## src/rtl/booth_result_serializer.sv

```systemverilog
// Buffers wide products from the Booth multiplier and streams each one out
// as WORD_W-bit words, least-significant word first, with valid/ready handshaking.
module booth_result_serializer #(
    parameter int PROD_W = 448,
    parameter int WORD_W = 64,
    parameter int DEPTH  = 2
) (
    input  logic                     clk,
    input  logic                     rst,
    input  logic                     in_valid,
    input  logic [PROD_W-1:0]        in_data,
    output logic                     in_ready,
    output logic                     out_valid,
    output logic [WORD_W-1:0]        out_data,
    output logic                     out_last,
    input  logic                     out_ready,
    output logic [$clog2(DEPTH):0]   level,
    output logic                     overflow
);

    localparam int N     = PROD_W / WORD_W;
    localparam int IDX_W = (N > 1) ? $clog2(N) : 1;
    localparam int PTR_W = $clog2(DEPTH);
    localparam int LVL_W = PTR_W + 1;

    typedef logic [N-1:0][WORD_W-1:0] prod_t;
    typedef enum logic {IDLE, SEND} state_t;

    state_t            state;
    prod_t             mem [DEPTH];
    logic [PTR_W-1:0]  wr_ptr;
    logic [PTR_W-1:0]  rd_ptr;
    logic [IDX_W-1:0]  word_idx;
    logic [LVL_W-1:0]  level_q;
    logic [LVL_W-1:0]  level_next;
    logic              overflow_q;
    logic              push;
    logic              pop;
    logic              xfer;
    logic              at_last;

    // in_ready depends only on the registered fill level, never on out_ready.
    assign in_ready  = (level_q != LVL_W'(DEPTH));
    assign out_valid = (state == SEND);
    assign at_last   = (word_idx == IDX_W'(N - 1));
    assign out_last  = out_valid && at_last;
    assign xfer      = out_valid && out_ready;
    assign push      = in_valid && in_ready;
    assign pop       = xfer && at_last;
    assign out_data  = out_valid ? mem[rd_ptr][word_idx] : '0;
    assign level     = level_q;
    assign overflow  = overflow_q;

    // NOTE: every signal assigned in always_comb gets a default first so no latch is inferred.
    always_comb begin
        level_next = level_q;
        case ({push, pop})
            2'b10:   level_next = level_q + 1'b1;
            2'b01:   level_next = level_q - 1'b1;
            default: level_next = level_q;
        endcase
    end

    // NOTE: the product storage has no reset; pointers and level decide which entries are meaningful.
    always_ff @(posedge clk) begin
        if (push && !rst) begin
            mem[wr_ptr] <= in_data;
        end
    end

    // NOTE: sequential state uses non-blocking assignments so all registers update from pre-edge values.
    always_ff @(posedge clk or posedge rst) begin
        if (rst) begin
            state      <= IDLE;
            wr_ptr     <= '0;
            rd_ptr     <= '0;
            word_idx   <= '0;
            level_q    <= '0;
            overflow_q <= 1'b0;
        end else begin
            level_q <= level_next;
            state   <= (level_next != '0) ? SEND : IDLE;

            if (push) begin
                wr_ptr <= wr_ptr + 1'b1;
            end
            if (in_valid && !in_ready) begin
                overflow_q <= 1'b1;
            end

            if (xfer) begin
                if (at_last) begin
                    word_idx <= '0;
                    rd_ptr   <= rd_ptr + 1'b1;
                end else begin
                    word_idx <= word_idx + 1'b1;
                end
            end
        end
    end

endmodule
```

## config.mk

```make
export PLATFORM = ihp-sg13g2
export DESIGN_NAME = booth_result_serializer
export DESIGN_NICKNAME = d
export VERILOG_FILES = /design/src/rtl/booth_result_serializer.sv
export SDC_FILE = /design/constraint.sdc
export NUM_CORES = 1
export LEC_CHECK = 0
export BUFFER_PORTS_ARGS = -buffer_cell sg13g2_buf_2
export CAP_MARGIN = 30
export CORE_MARGIN = 30
export CORE_UTILIZATION = 45
export DETAILED_ROUTE_END_ITERATION = 6
export PLACE_DENSITY_LB_ADDON = 0.1
export SKIP_LAST_GASP = 1
export SLEW_MARGIN = 20
export SYNTH_ARGS = -nofsm -noshare
export SYNTH_HDL_FRONTEND = slang
export SYNTH_SLANG_ARGS = --single-unit
export TNS_END_PERCENT = 5
```

## constraint.sdc

```tcl
create_clock -name clk -period 3.6 [get_ports clk]
set_input_delay 0.18 -clock clk [delete_from_list [all_inputs] [get_ports clk]]
set_output_delay 0.18 -clock clk [all_outputs]
set_load 0.03 [all_outputs]
```

Word-level counts from Yosys, hierarchy flattened
Memory sizes are Yosys's and may differ from the RTL's.
Cells that the tools add are included.
- add/subtract/negate cells: 5
- $lt $le $gt $ge: 1
- eq/ne operators: 4
- multiplexer cells: 8
- reduce and logical (&&, ||, !) cells: 10
- operators by type and width (kind ; count):
    $bmux W64 S3 ; 1
    $mux W64 ; 2
    $logic_and A1 B1 Y1 ; 6
    $lt A3 B4 Y1 const B ; 1
    $pmux W2 S2 ; 1
    $add A3 B1 Y3 const B ; 1
    $eq A3 B3 Y1 const B ; 1
    $mux W1 ; 3
    $mux W3 ; 1
    $add A1 B1 Y1 const B ; 2
    $add A2 B1 Y2 const B ; 1
    $eq A2 B1 Y1 const B ; 1
    $eq A2 B2 Y1 const B ; 1
    $logic_not A1 Y1 ; 2
    $ne A2 B2 Y1 const B ; 1
    $reduce_and A2 Y1 ; 1
    $reduce_bool A2 Y1 ; 1
    $sub A2 B1 Y2 const B ; 1
- bits in registers: 9
- RAM bits: 896
- input bits: 452
- output and inout port bits: 70
- logic and storage cells: 35
- memories: 1
- memory list (name ; depth ; bits a word ; read ports ; clocked after Yosys merged registers in ; wr ports ; line ; RTL):
    mem ; 2 ; 448 ; 1 ; 0 ; 1 ; 30 ; prod_t mem [DEPTH];

Longest topological paths before layout
Gate-level depths: netlist (run 1).
- depth after elaboration: 6
- depth in mapped cells: 9
- depth with buffers taken out: 4

Worst setup path before layout (run 1)
Ideal clock, no wire load.
- path type: register to output
- from: register rd_ptr
- to: output out_data[33]
- arrival time: 1.171 ns
- required time: 3.420 ns
- path slack: 2.249 ns
- stages on the path, launching flop included: 7
- path buffers: 3
- cell sequence: dfrbpq_1 > buf_4 > buf_4 > buf_8 > mux4_1 > a221oi_1 > nor4_1
- word-level cells in the longest chain between the ends: 4
- ends and longest elaborated chain (element ; line ; RTL):
    from (decl) ; 32 ; logic [PTR_W-1:0] rd_ptr;
    from (signal assigned) ; 94 ; rd_ptr <= rd_ptr + 1'b1;
    $mem_v2 Z2 W448 ; -- ;
    $bmux W64 S3 ; 50 ; assign out_data = out_valid ? mem[rd_ptr][word_idx] : '0;
    $mux W64 (not written as such) ; 50 ;
    $mux W64 ; 50 ;
    to (decl) ; 14 ; output logic [WORD_W-1:0] out_data,
No other way between the ends. The select of a mux whose other input is x is not followed.

Worst setup path after layout (run 1)
- from: register rd_ptr
- to: output out_data[38]
Same word-level chain as after synthesis.

==> key figures, run 1 <==
Run status
  – Outcome: complete, but fails checks
  – Failing checks: max-fanout violations

Placement
  – Setup Slack @ Placement: just over 1 ns
  – Gpl congestion: ~0.56
  – Post-place instance area: around 86000 µm²
  – HPWL Detailed: 128 mm
  – Buffers on Ports: 521

Synth
  – Largest cells by area after synthesis: dfrbpq_1, mux2_1, mux4_1
  – Post-synth top area share: 57.0%
  – Register area share after synthesis: 57.0%
  – Most frequent cells after synthesis: mux2_1, dfrbpq_1, mux4_1
  – Gate count after technology mapping: 2567
  – Flop and latch count out of synthesis: slightly above 900
  – Netlist cell types: 27
  – Synthesized area: a little under 80000 µm²
  – Yosys Warn Count: 1
  – Most numerous cell in the Yosys netlist: mux2_1
  – Main synth FF type: dfrbpq_1
  – Syn_area_per_cell: 30.3 µm²
  – Yosys top cell by area: dfrbpq_1

Final layout
  – Fin util: 59.1%
  – Design Area, Final: ~100000 µm²
  – Syn-to-layout area delta: 30.0%
  – Multi-input logic area: around 28000 µm²
  – Register area: about 44000 µm²
  – # diodes: 0
  – Nets: slightly above 5000
  – Share of layout cells above drive strength 1: 15.6%
  – Fill cells: slightly above 8000

Critical path
  – CP endpoint kind: output port
  – CP Max Fanout: 8
  – Critical path arrival: between 2 and 3 ns
  – R2R depth: 7
  – Critical path class: reg2out
  – R2R Path Start: level[0]
  – Crit path launch: rd_ptr
  – Worst path required time: around 3.4 ns
  – Crit path launch type: flip-flop

Drt
  – WL/cell: between 30 and 40 µm
  – ANT nets after route: 0
  – DR vias/cell: approximately 5.5
  – Initial drt markers: around 980
  – Vias: between 20000 and 30000
  – Drt drc: 0
  – First-pass iteration count of the detailed router: 5
  – Drt total wl: roughly 170 mm

Pwr
  – Clock power frac: a little under a quarter
  – Combinational Power Share: ~28%
  – P_sw: between 10000 and 15000 µW
  – Maximum VDD drop: approximately 5.4 mV
  – Internal: roughly 35000 µW
  – Lkg Pwr: around 5.3 µW
  – Sw Share: 22.9%
  – Sequential power share: between 40% and 50%
  – PwrDens: 448 nW/µm²

Clock network
  – Worst skew pair latency: between 0.4 and 0.5 ns
  – Worst-case clock buffer depth: 4
  – Root Buffer: buf_16
  – Clock transition at path regs: about 0.020 ns
  – Clock net sink count: 905
  – Cts bufs inserted: about 160
  – Post-cts gate resize count: 0
  – Number of H-tree levels: 5
  – CTS tree: done

STA
  – Max Clock Skew: ~0.009 ns
  – Final TNS setup: 0 ns
  – Max-slew violations: 0
  – Max-fanout violation count: 1
  – Worst Setup Slack, final: ~0.87 ns
  – Slew @ Worst Pin: 1.01 ns
  – Final Hold Viols: 0
  – Max Freq: 366 MHz
  – Fin crit period: 2.73 ns
  – RSZ-0062 raised after global routing: no
  – Max transition margin: between 50% and 60%
  – Final Cycle Share: roughly three quarters
  – Final setup viols: 0

Floorplanning
  – Ports: about 520
  – Die Y: ~480 µm
  – Rows: 109
  – Die Wd: around 480 µm
  – Tapcells inserted: 0
  – DIE AREA: approximately 230000 µm²
  – Starting Density: 45.4%
  – Core Region: ~170000 µm²

GRT
  – Total grt overflow: 0
  – Global-route wire length before repair: ~240 mm
  – GR peak layer: Metal2
  – Metal4 Use GR: 0.0708%
  – Initial antenna violation count: 0
  – Largest net degree at the start of global routing: 17
  – GR Util Metal2: a little over a fifth
  – Vias in the first global route: around 30000
  – GR Util Metal3: approximately 16%
  – GRT Util Overall: 9.27%

Worst hold path
  – Worst hold path startpoint: overflow
  – Hold Path Class: reg2reg
  – Hold depth: 1

Job
  – Max-cap violation count: 0
worst max-delay path: stages (launching register included):
cell and delay [ns]:
dfrbpq_1 0.37, buf_2 0.26, buf_1 0.30, buf_1 0.41, mux4_1 0.33, a221oi_1 0.24
nor4_1 0.10, buf_2 0.13
cell type report:
class                   count  share of cell area (%)
flip-flops and latches    905                    43.9
multi-input cells        1450                    27.4
repair buffers           1278                    14.3
clock buffers             178                    7.99
tie cells                 896                    6.43
inverters                   6                  0.0323
clock inverters             1                 0.00539
cells in the final DEF, fill, tap and decap left out, types with 5 or more instances in the layout:
cell type and instances:
a221oi_1 64, buf_1 274, buf_16 178, buf_2 550
dfrbpq_1 905, dlygate4sd3_1 451, inv_1 7, mux2_1 963
mux4_1 191, nand2_1 5, nor2_1 133, nor4_1 66
o21ai_1 5, tiehi 896, xnor2_1 5
metrics by stage:
step / hold WS [ns] / power [µW] / instances
2_1_floorplan: 0.281 / 31800 / 3462
3_3_place_gp: 0.275 / 34700 / 4084
3_5_place_dp: 0.281 / 34800 / 4084
4_1_cts: 0.219 / 45600 / 4714
5_1_grt: 0.213 / 47200 / 4714
6_report: 0.282 / 45300 / 4714
logic make-up (layout without fill, tap and decap cells):
| family | Yosys count | after routing | synth area share [%] |
|---|---|---|---|
| XOR/XNOR | 6 | 6 | 0.112 |
| buffers and inverters | 211 | 1463 | 7.29 |
| AO/OA/AOI/OAI | 73 | 73 | 1.31 |
| multiplexers | 1154 | 1154 | 31.8 |
| other | 1 | 896 | 0.00934 |
| flip-flops | 905 | 905 | 57.0 |
| AND/OR/NAND/NOR | 217 | 217 | 2.41 |
path summary, 6_finish.rpt:
kind | end | slack, ns
hold reg to reg | overflow | 0.28
max in group asynchronous | word_idx[0] | 2.87
min in group asynchronous | overflow | 0.43
setup / recovery | out_data[38] | 0.87
setup reg to reg | mem[1][205] | 1.21
hold / removal | overflow | 0.28
layer usage:
layer   vias to the layer above  part of all wire (%)  routed length, µm
Metal4                        0                  0.87               1440
Metal2                    11909                    53              87100
Metal1                    14007                     -                  -
Metal3                      177                    47              77000
Metal5                        -                     0                  0
power groups by stage:
stage | logic, µW | registers [µW] | clock network, µW
floorplan | 10200 | 21700 | 0
global placement | 12300 | 22400 | 0
detailed placement | 12400 | 22400 | 0
CTS | 12800 | 22300 | 10600
global route | 13600 | 22600 | 11000
finish | 12600 | 22200 | 10500
registers in the layout, summed over array words and instances (netlist names):
name	cells
overflow	1
level	2
rd_ptr	1
mem	896
wr_ptr	1
word_idx	3
out_valid	1
repair_timing:
| item | in CTS | in global routing |
|---|---|---|
| endpoints found under the hold margin | 901 | 0 |
| hold buffers | 451 | 0 |
| setup buffers | 0 | 0 |
Note: power is estimated with default switching activity, not from simulation.
==> run 2, diff against run 1 <==
Settings changed: ABC_AREA set to 1.
Clock period 3.6 ns to 2.7 ns, I/O delays scaled along.
==> run 2 against run 1 <==
Effect of this change: the flow still finishes with violations (max-fanout violations); power rose by 39%; largest cell class unchanged; clock skew barely moved; register-to-register slack got worse by 0.53 ns; routed wire length rose by 47%; synthesized cell count up 110%; via count grew 62%.
==> key figures, run 2 <==
Run status
  – Outcome: complete, but fails checks
  – Failing checks: max-fanout violations

STA
  – Max-slew violations: 0 (unchanged)
  – Min Hold Slack: 0.171 ns (-0.110 ns)
  – Slew @ Worst Pin: 0.784 ns (-0.223 ns)
  – Max transition margin: 68.7% (+8.9 points)
  – RSZ-0062 raised after global routing: yes
  – Fin crit period: approximately 2.6 ns
  – Max-fanout violation count: 1 (unchanged)
  – Max Clock Skew: 0.00953 ns (+0.000371 ns)
  – Final setup viols: 0 (unchanged)
  – Max Freq: approximately 380 MHz
  – Final Hold Viols: 0 (unchanged)
  – Final Cycle Share: a little over nine tenths

Critical path
  – Critical path class: reg2out
  – CP max stage delay: 0.42 ns (about the same)
  – Worst path required time: 2.57 ns (-0.85 ns)
  – CP bufs+invs: 4 (unchanged)
  – CP top delay family: simple AND/OR/NAND/NOR gates
  – Crit path launch type: flip-flop
  – Reg-to-reg setup timing slack: 0.68 ns (-0.53 ns)
  – CP endpoint kind: output port
  – Crit path cell chain: buf_2 -> buf_1 -> buf_1 -> nand2b_1 -> nand3_1 -> nand2_1 -> nor2_1 -> nand2_1 -> nor2b_1 -> buf_2
  – CP Max Fanout: 8 (unchanged)
  – Worst path slowest cell: nor2_1
  – Critical path arrival: 2.48 ns (-0.07 ns)

Placement
  – Gpl congestion: 0.576 (+2.9%)
  – Buffers on Ports: 521 (unchanged)
  – Post-Place Cells: 7130 (+75%)
  – Post-place instance area: 93800 µm² (+9.6%)
  – HPWL Detailed: 199 mm (+55%)

Final layout
  – Largest register FFs: 896 (unchanged)
  – Fin util: 56.6% (-2.4 points)
  – Layout Cells excl Fill: 7760 (+65%)
  – Most frequent cells in the layout: nand2_1, o21ai_1, dfrbpq_1
  – Share of layout cells above drive strength 1: 10.2% (-5.3 points)
  – Syn-to-layout area delta: 25.0%
  – Most common cell after layout, fill and taps aside: nand2_1
  – Largest Register: mem
  – Design Area, Final: 109000 µm² (+8.2%)
  – Nets: 8197 (+59%)

Drt
  – WL/cell: 31.3 µm (-11%)
  – Metal4 routed WL: 8.81 mm (+510%)
  – Routed wl Metal3: 107 mm (+40%)
  – ANT nets after route: 0 (unchanged)
  – Initial drt markers: 2464 (+150%)
  – DR vias/cell: 5.44 (-1.6%)
  – Vias: 42252 (+62%)
  – Drt drc: 0 (unchanged)
  – First-pass iteration count of the detailed router: 5 (unchanged)
  – Drt total wl: 243 mm (+47%)
  – WL Metal2: 126 mm (+44%)

Synth
  – Most numerous cell in the Yosys netlist: nand2_1
  – Flop and latch count out of synthesis: 905 (unchanged)
  – Syn_area_per_cell: 15.9 µm² (-47%)
  – Most frequent cells after synthesis: nand2_1, o21ai_1, dfrbpq_1
  – Post-synth top area share: 50.7% (-6.3 points)
  – Register area share after synthesis: 50.7% (-6.3 points)
  – Yosys Warn Count: 1 (unchanged)
  – Gate count after technology mapping: 5495 (+110%)
  – Main synth FF type: dfrbpq_1
  – Yosys top cell by area: dfrbpq_1
  – Largest cells by area after synthesis: dfrbpq_1, o21ai_1, nand2_1
  – Netlist cell types: 24 (-11%)
  – Synthesized area: 87500 µm² (+13%)

GRT
  – Global-route wire length before repair: 340 mm (+42%)
  – Largest net degree at the start of global routing: 17 (unchanged)
  – Initial antenna violation count: 1 (+1)
  – GRT Util Overall: 12.2% (+2.9 points)
  – Total grt overflow: 0 (unchanged)
  – Vias in the first global route: 42428 (+43%)

Clock network
  – Worst-case clock buffer depth: 4 (unchanged)
  – Root Buffer: buf_16
  – Worst skew pair latency: 0.42 ns (about the same)
  – CTS tree: done
  – Cts bufs inserted: 163 (unchanged)
  – Clock transition at path regs: 0.03 ns (about the same)
  – Setup bufs post-CTS: 0 (unchanged)
  – Clock net sink count: 905 (unchanged)
  – Number of H-tree levels: 5 (unchanged)

Floorplanning
  – DIE AREA: 251000 µm² (+11%)
  – Ports: 522 (unchanged)
  – Die Y: 501 µm (+5.3%)
  – Die Wd: 501 µm (+5.3%)
  – Tapcells inserted: 0 (unchanged)
  – Core Region: 193000 µm² (+13%)
  – Starting Density: 45.3% (-0.12 points)
  – Rows: 116 (+6.4%)

Worst hold path
  – Hold Path Class: in2async

Job
  – Max-cap violation count: 0 (unchanged)

Pwr
  – Lkg Pwr: 5.96 µW (+13%)
  – Maximum VDD drop: 26.1 mV (+380%)
  – Total power: 63000 µW (+39%)
  – PwrDens: 576 nW/µm² (+29%)
==> run 2: path summary, 6_finish.rpt <==
check	from	endpoint	depth (start not counted)
setup / recovery	rd_ptr	out_data[27]	10
hold / removal	rst	out_valid	2
setup reg to reg	level[0]	mem[0][245]	11
hold reg to reg	mem[1][140]	mem[1][140]	2
max in group asynchronous	rst	rd_ptr	3
min in group clk	mem[1][140]	mem[1][140]	2
==> run 2: routing by layer <==
metal,GRT usage (%),part of all wire (%)
Metal5,0.0714,0.24
Metal3,19.6,44
Metal4,0.549,3.6
Metal2,29.4,52
==> run 2: through the flow <==
| step | setup slack [ns] | setup TNS, ns |
|---|---|---|
| CTS | -0.00681 | -0.0134 |
| global placement | 0.351 | 0 |
| floorplan | 1.48 | 0 |
| finish | 0.0805 | 0 |
| global route | -0.0695 | -0.870 |
| detailed placement | 0.328 | 0 |
==> run 2: timing repair <==
item / 4_1_cts / 5_1_grt
hold buffers: 450 / 0
endpoints found under the setup margin: 31 / 45
endpoints found under the hold margin: 900 / 0
pin swaps: 2 / 2
resized for setup: 7 / 24
==> run 2: cell families after synthesis <==
kind of cell / share of synthesized area [%]
other: 0.00830
AO/OA/AOI/OAI: 13.4
AND/OR/NAND/NOR: 19.6
flip-flops: 50.7
multiplexers: 1.33
XOR/XNOR: 0.0332
buffers and inverters: 14.9
==> run 2: cell type report <==
type	instances	area, µm²
clock inverter	1	5.44
sequential	905	44300
fill	10595	83700
timing repair buffer	1587	16900
multi-input combinational	3565	30100
tie	896	6500
clock buffer	178	8070
antenna	1	5.44
inverter	627	3440
==> run 2: power breakdown <==
group          switching [µW]  internal [µW]
clock                    4520           9590
sequential               2160          26600
combinational           13100           7020
==> run 3, diff against run 2 <==
Settings changed: RECOVER_POWER set to 25.
==> run 3 against run 2 <==
Effect of this change: power barely moved; the flow still finishes with violations (max-fanout violations); critical endpoint is now out_data[18]; clock power barely moved; largest cell class unchanged; non-clock buffer count unchanged.
==> key figures, run 3 (synthesis results as in run 2) <==
Placement
  – Buffers on Ports: 521 (unchanged)
  – HPWL Detailed: 199 mm (unchanged)
  – Gpl congestion: 0.576 (unchanged)
  – Setup Slack @ Placement: 0.328 ns (unchanged)
  – Post-Place Cells: 7130 (unchanged)

GRT
  – GR Util Metal3: 19.6% (unchanged)
  – GRT Util Overall: 12.2% (unchanged)
  – Vias in the first global route: 42428 (unchanged)
  – GR Util Metal2: 29.4% (unchanged)
  – Largest net degree at the start of global routing: 17 (unchanged)
  – Initial antenna violation count: 1 (unchanged)
  – Total grt overflow: 0 (unchanged)
  – GR peak layer: Metal2
  – Global-route wire length before repair: 340 mm (unchanged)
  – Metal4 Use GR: 0.549% (unchanged)

Final layout
  – Most common cell after layout, fill and taps aside: nand2_1
  – Layout Cells excl Fill: 7759 (-0.013%)
  – Most frequent cells in the layout: nand2_1, o21ai_1, dfrbpq_1
  – # diodes: 0 (-1)
  – Nets: 8197 (unchanged)
  – Largest register FFs: 896 (unchanged)
  – Syn-to-layout area delta: 24.8%
  – Largest Register: mem
  – Share of layout cells above drive strength 1: 9.81% (-0.44 points)

Critical path
  – Crit path cell chain: nor2_2 -> buf_1 -> buf_1 -> buf_1 -> buf_1 -> buf_1 -> a21oi_1 -> nand2_1 -> nand2_1 -> nor2b_1 -> buf_2
  – Critical path class: reg2out
  – CP bufs+invs: 6 (+2)
  – Critical path arrival: 2.45 ns (-0.03 ns)
  – Worst path required time: 2.57 ns (about the same)
  – CP Max Fanout: 8 (unchanged)
  – Crit path launch type: flip-flop
  – CP top delay family: buffers and inverters
  – CP max stage delay: 0.30 ns (-0.12 ns)
  – CP endpoint kind: output port
  – Cell mode on critical path: buf_1
  – Worst path slowest cell: nor2_2

Clock network
  – Setup bufs post-CTS: 0 (unchanged)
  – Cts bufs inserted: 163 (unchanged)
  – Root Buffer: buf_16
  – Clock net sink count: 905 (unchanged)
  – Clock transition at path regs: 0.03 ns (about the same)
  – Worst-case clock buffer depth: 4 (unchanged)
  – Number of H-tree levels: 5 (unchanged)
  – Worst skew pair latency: 0.42 ns (about the same)
  – CTS tree: done

STA
  – Final Cycle Share: 95.6% (-1.4 points)
  – Max Clock Skew: 0.0105 ns (+0.000980 ns)
  – Max-slew violations: 0 (unchanged)
  – Max transition margin: 70.0% (+1.2 points)
  – Min Hold Slack: 0.169 ns (-0.00254 ns)
  – Final setup viols: 0 (unchanged)
  – Worst Setup Slack, final: 0.119 ns (+0.0386 ns)
  – Slew @ Worst Pin: 0.752 ns (-0.0312 ns)
  – Final Hold Viols: 0 (unchanged)
  – RSZ-0062 raised after global routing: yes
  – Max Freq: 387 MHz (+1.5%)
  – Fin crit period: 2.58 ns (-0.0386 ns)
  – Max-fanout violation count: 1 (unchanged)

Drt
  – WL/cell: 31.3 µm (about the same)
  – DR vias/cell: 5.46 (+0.29%)
  – Vias: 42369 (+0.28%)
  – First-pass iteration count of the detailed router: 5 (unchanged)
  – Drt drc: 0 (unchanged)
  – Drt total wl: 243 mm (about the same)
  – ANT nets after route: 0 (unchanged)
  – Initial drt markers: 2383 (-3.3%)

Worst hold path
  – Hold Path Class: in2async

Floorplanning
  – Starting Density: 45.3% (unchanged)
  – Die Wd: 501 µm (unchanged)
  – Rows: 116 (unchanged)
  – Die Y: 501 µm (unchanged)
  – Tapcells inserted: 0 (unchanged)
  – Ports: 522 (unchanged)
  – DIE AREA: 251000 µm² (unchanged)
  – Core Region: 193000 µm² (unchanged)

Pwr
  – Maximum VDD drop: 26.4 mV (+1.1%)
  – PwrDens: 577 nW/µm² (+0.13%)
  – Lkg Pwr: 5.97 µW (about the same)
  – Total power: 63000 µW (about the same)

Run status
  – Failing checks: max-fanout violations
  – Outcome: complete, but fails checks

Job
  – Max-cap violation count: 0 (unchanged)
run 3: final timing paths:
kind	startpoint	endpoint	slack, ns	cells after the start
worst min register to register	mem[0][152]	mem[0][152]	0.28	2
worst max register to register	level[0]	mem[0][62]	0.39	11
max in group asynchronous	rst	rd_ptr	2.27	3
worst max-delay path	word_idx[0]	out_data[18]	0.12	11
worst min-delay path	rst	out_valid	0.17	2
min in group clk	mem[0][152]	mem[0][152]	0.28	2
run 3: layout make-up:
| class | instances | area (µm²) |
|---|---|---|
| fillers | 10619 | 83900 |
| repair buffers | 1587 | 16700 |
| clock inverters | 1 | 5.44 |
| multi-input cells | 3565 | 30100 |
| clock buffers | 178 | 8070 |
| flip-flops and latches | 905 | 44300 |
| tie cells | 896 | 6500 |
| inverters | 627 | 3440 |
run 3: worst register-to-register path, stage delays in order (launching register included):
cell and delay, ns:
dfrbpq_1 0.20, inv_1 0.07, nand2_1 0.08, nand2_1 0.19, inv_4 0.06, nand3b_1 0.36
buf_1 0.33, buf_1 0.23, buf_1 0.21, buf_1 0.19, buf_1 0.15, o21ai_1 0.11
run 3: power by group:
part	internal (µW)	switching, µW
Combinational	6970	13100
Sequential	26600	2160
Clock	9590	4520
Total	43200	19800
run 3: metal layers:
metal	wire (µm)	part of all wire, %	vias to the layer above
Metal1	-	-	21767
Metal2	125000	52	19638
Metal3	108000	44	943
Metal4	9320	3.8	21
Metal5	518	0.21	-
run 3: per-stage QoR:
stage               utilization, %  instance area, µm²  setup TNS, ns
CTS                           56.6              109000        -0.0134
floorplan                        -               94000              0
finish                        56.5              109000              0
global route                  56.5              109000         -0.870
global placement              48.6               93800              0
detailed placement            48.6               93800              0
run 3: repair_timing:
action / CTS / global route
endpoints found under the setup margin: 31 / 45
hold buffers: 450 / 0
gates resized for setup: 7 / 24
hold endpoints to repair: 900 / 0
pin swaps: 2 / 2
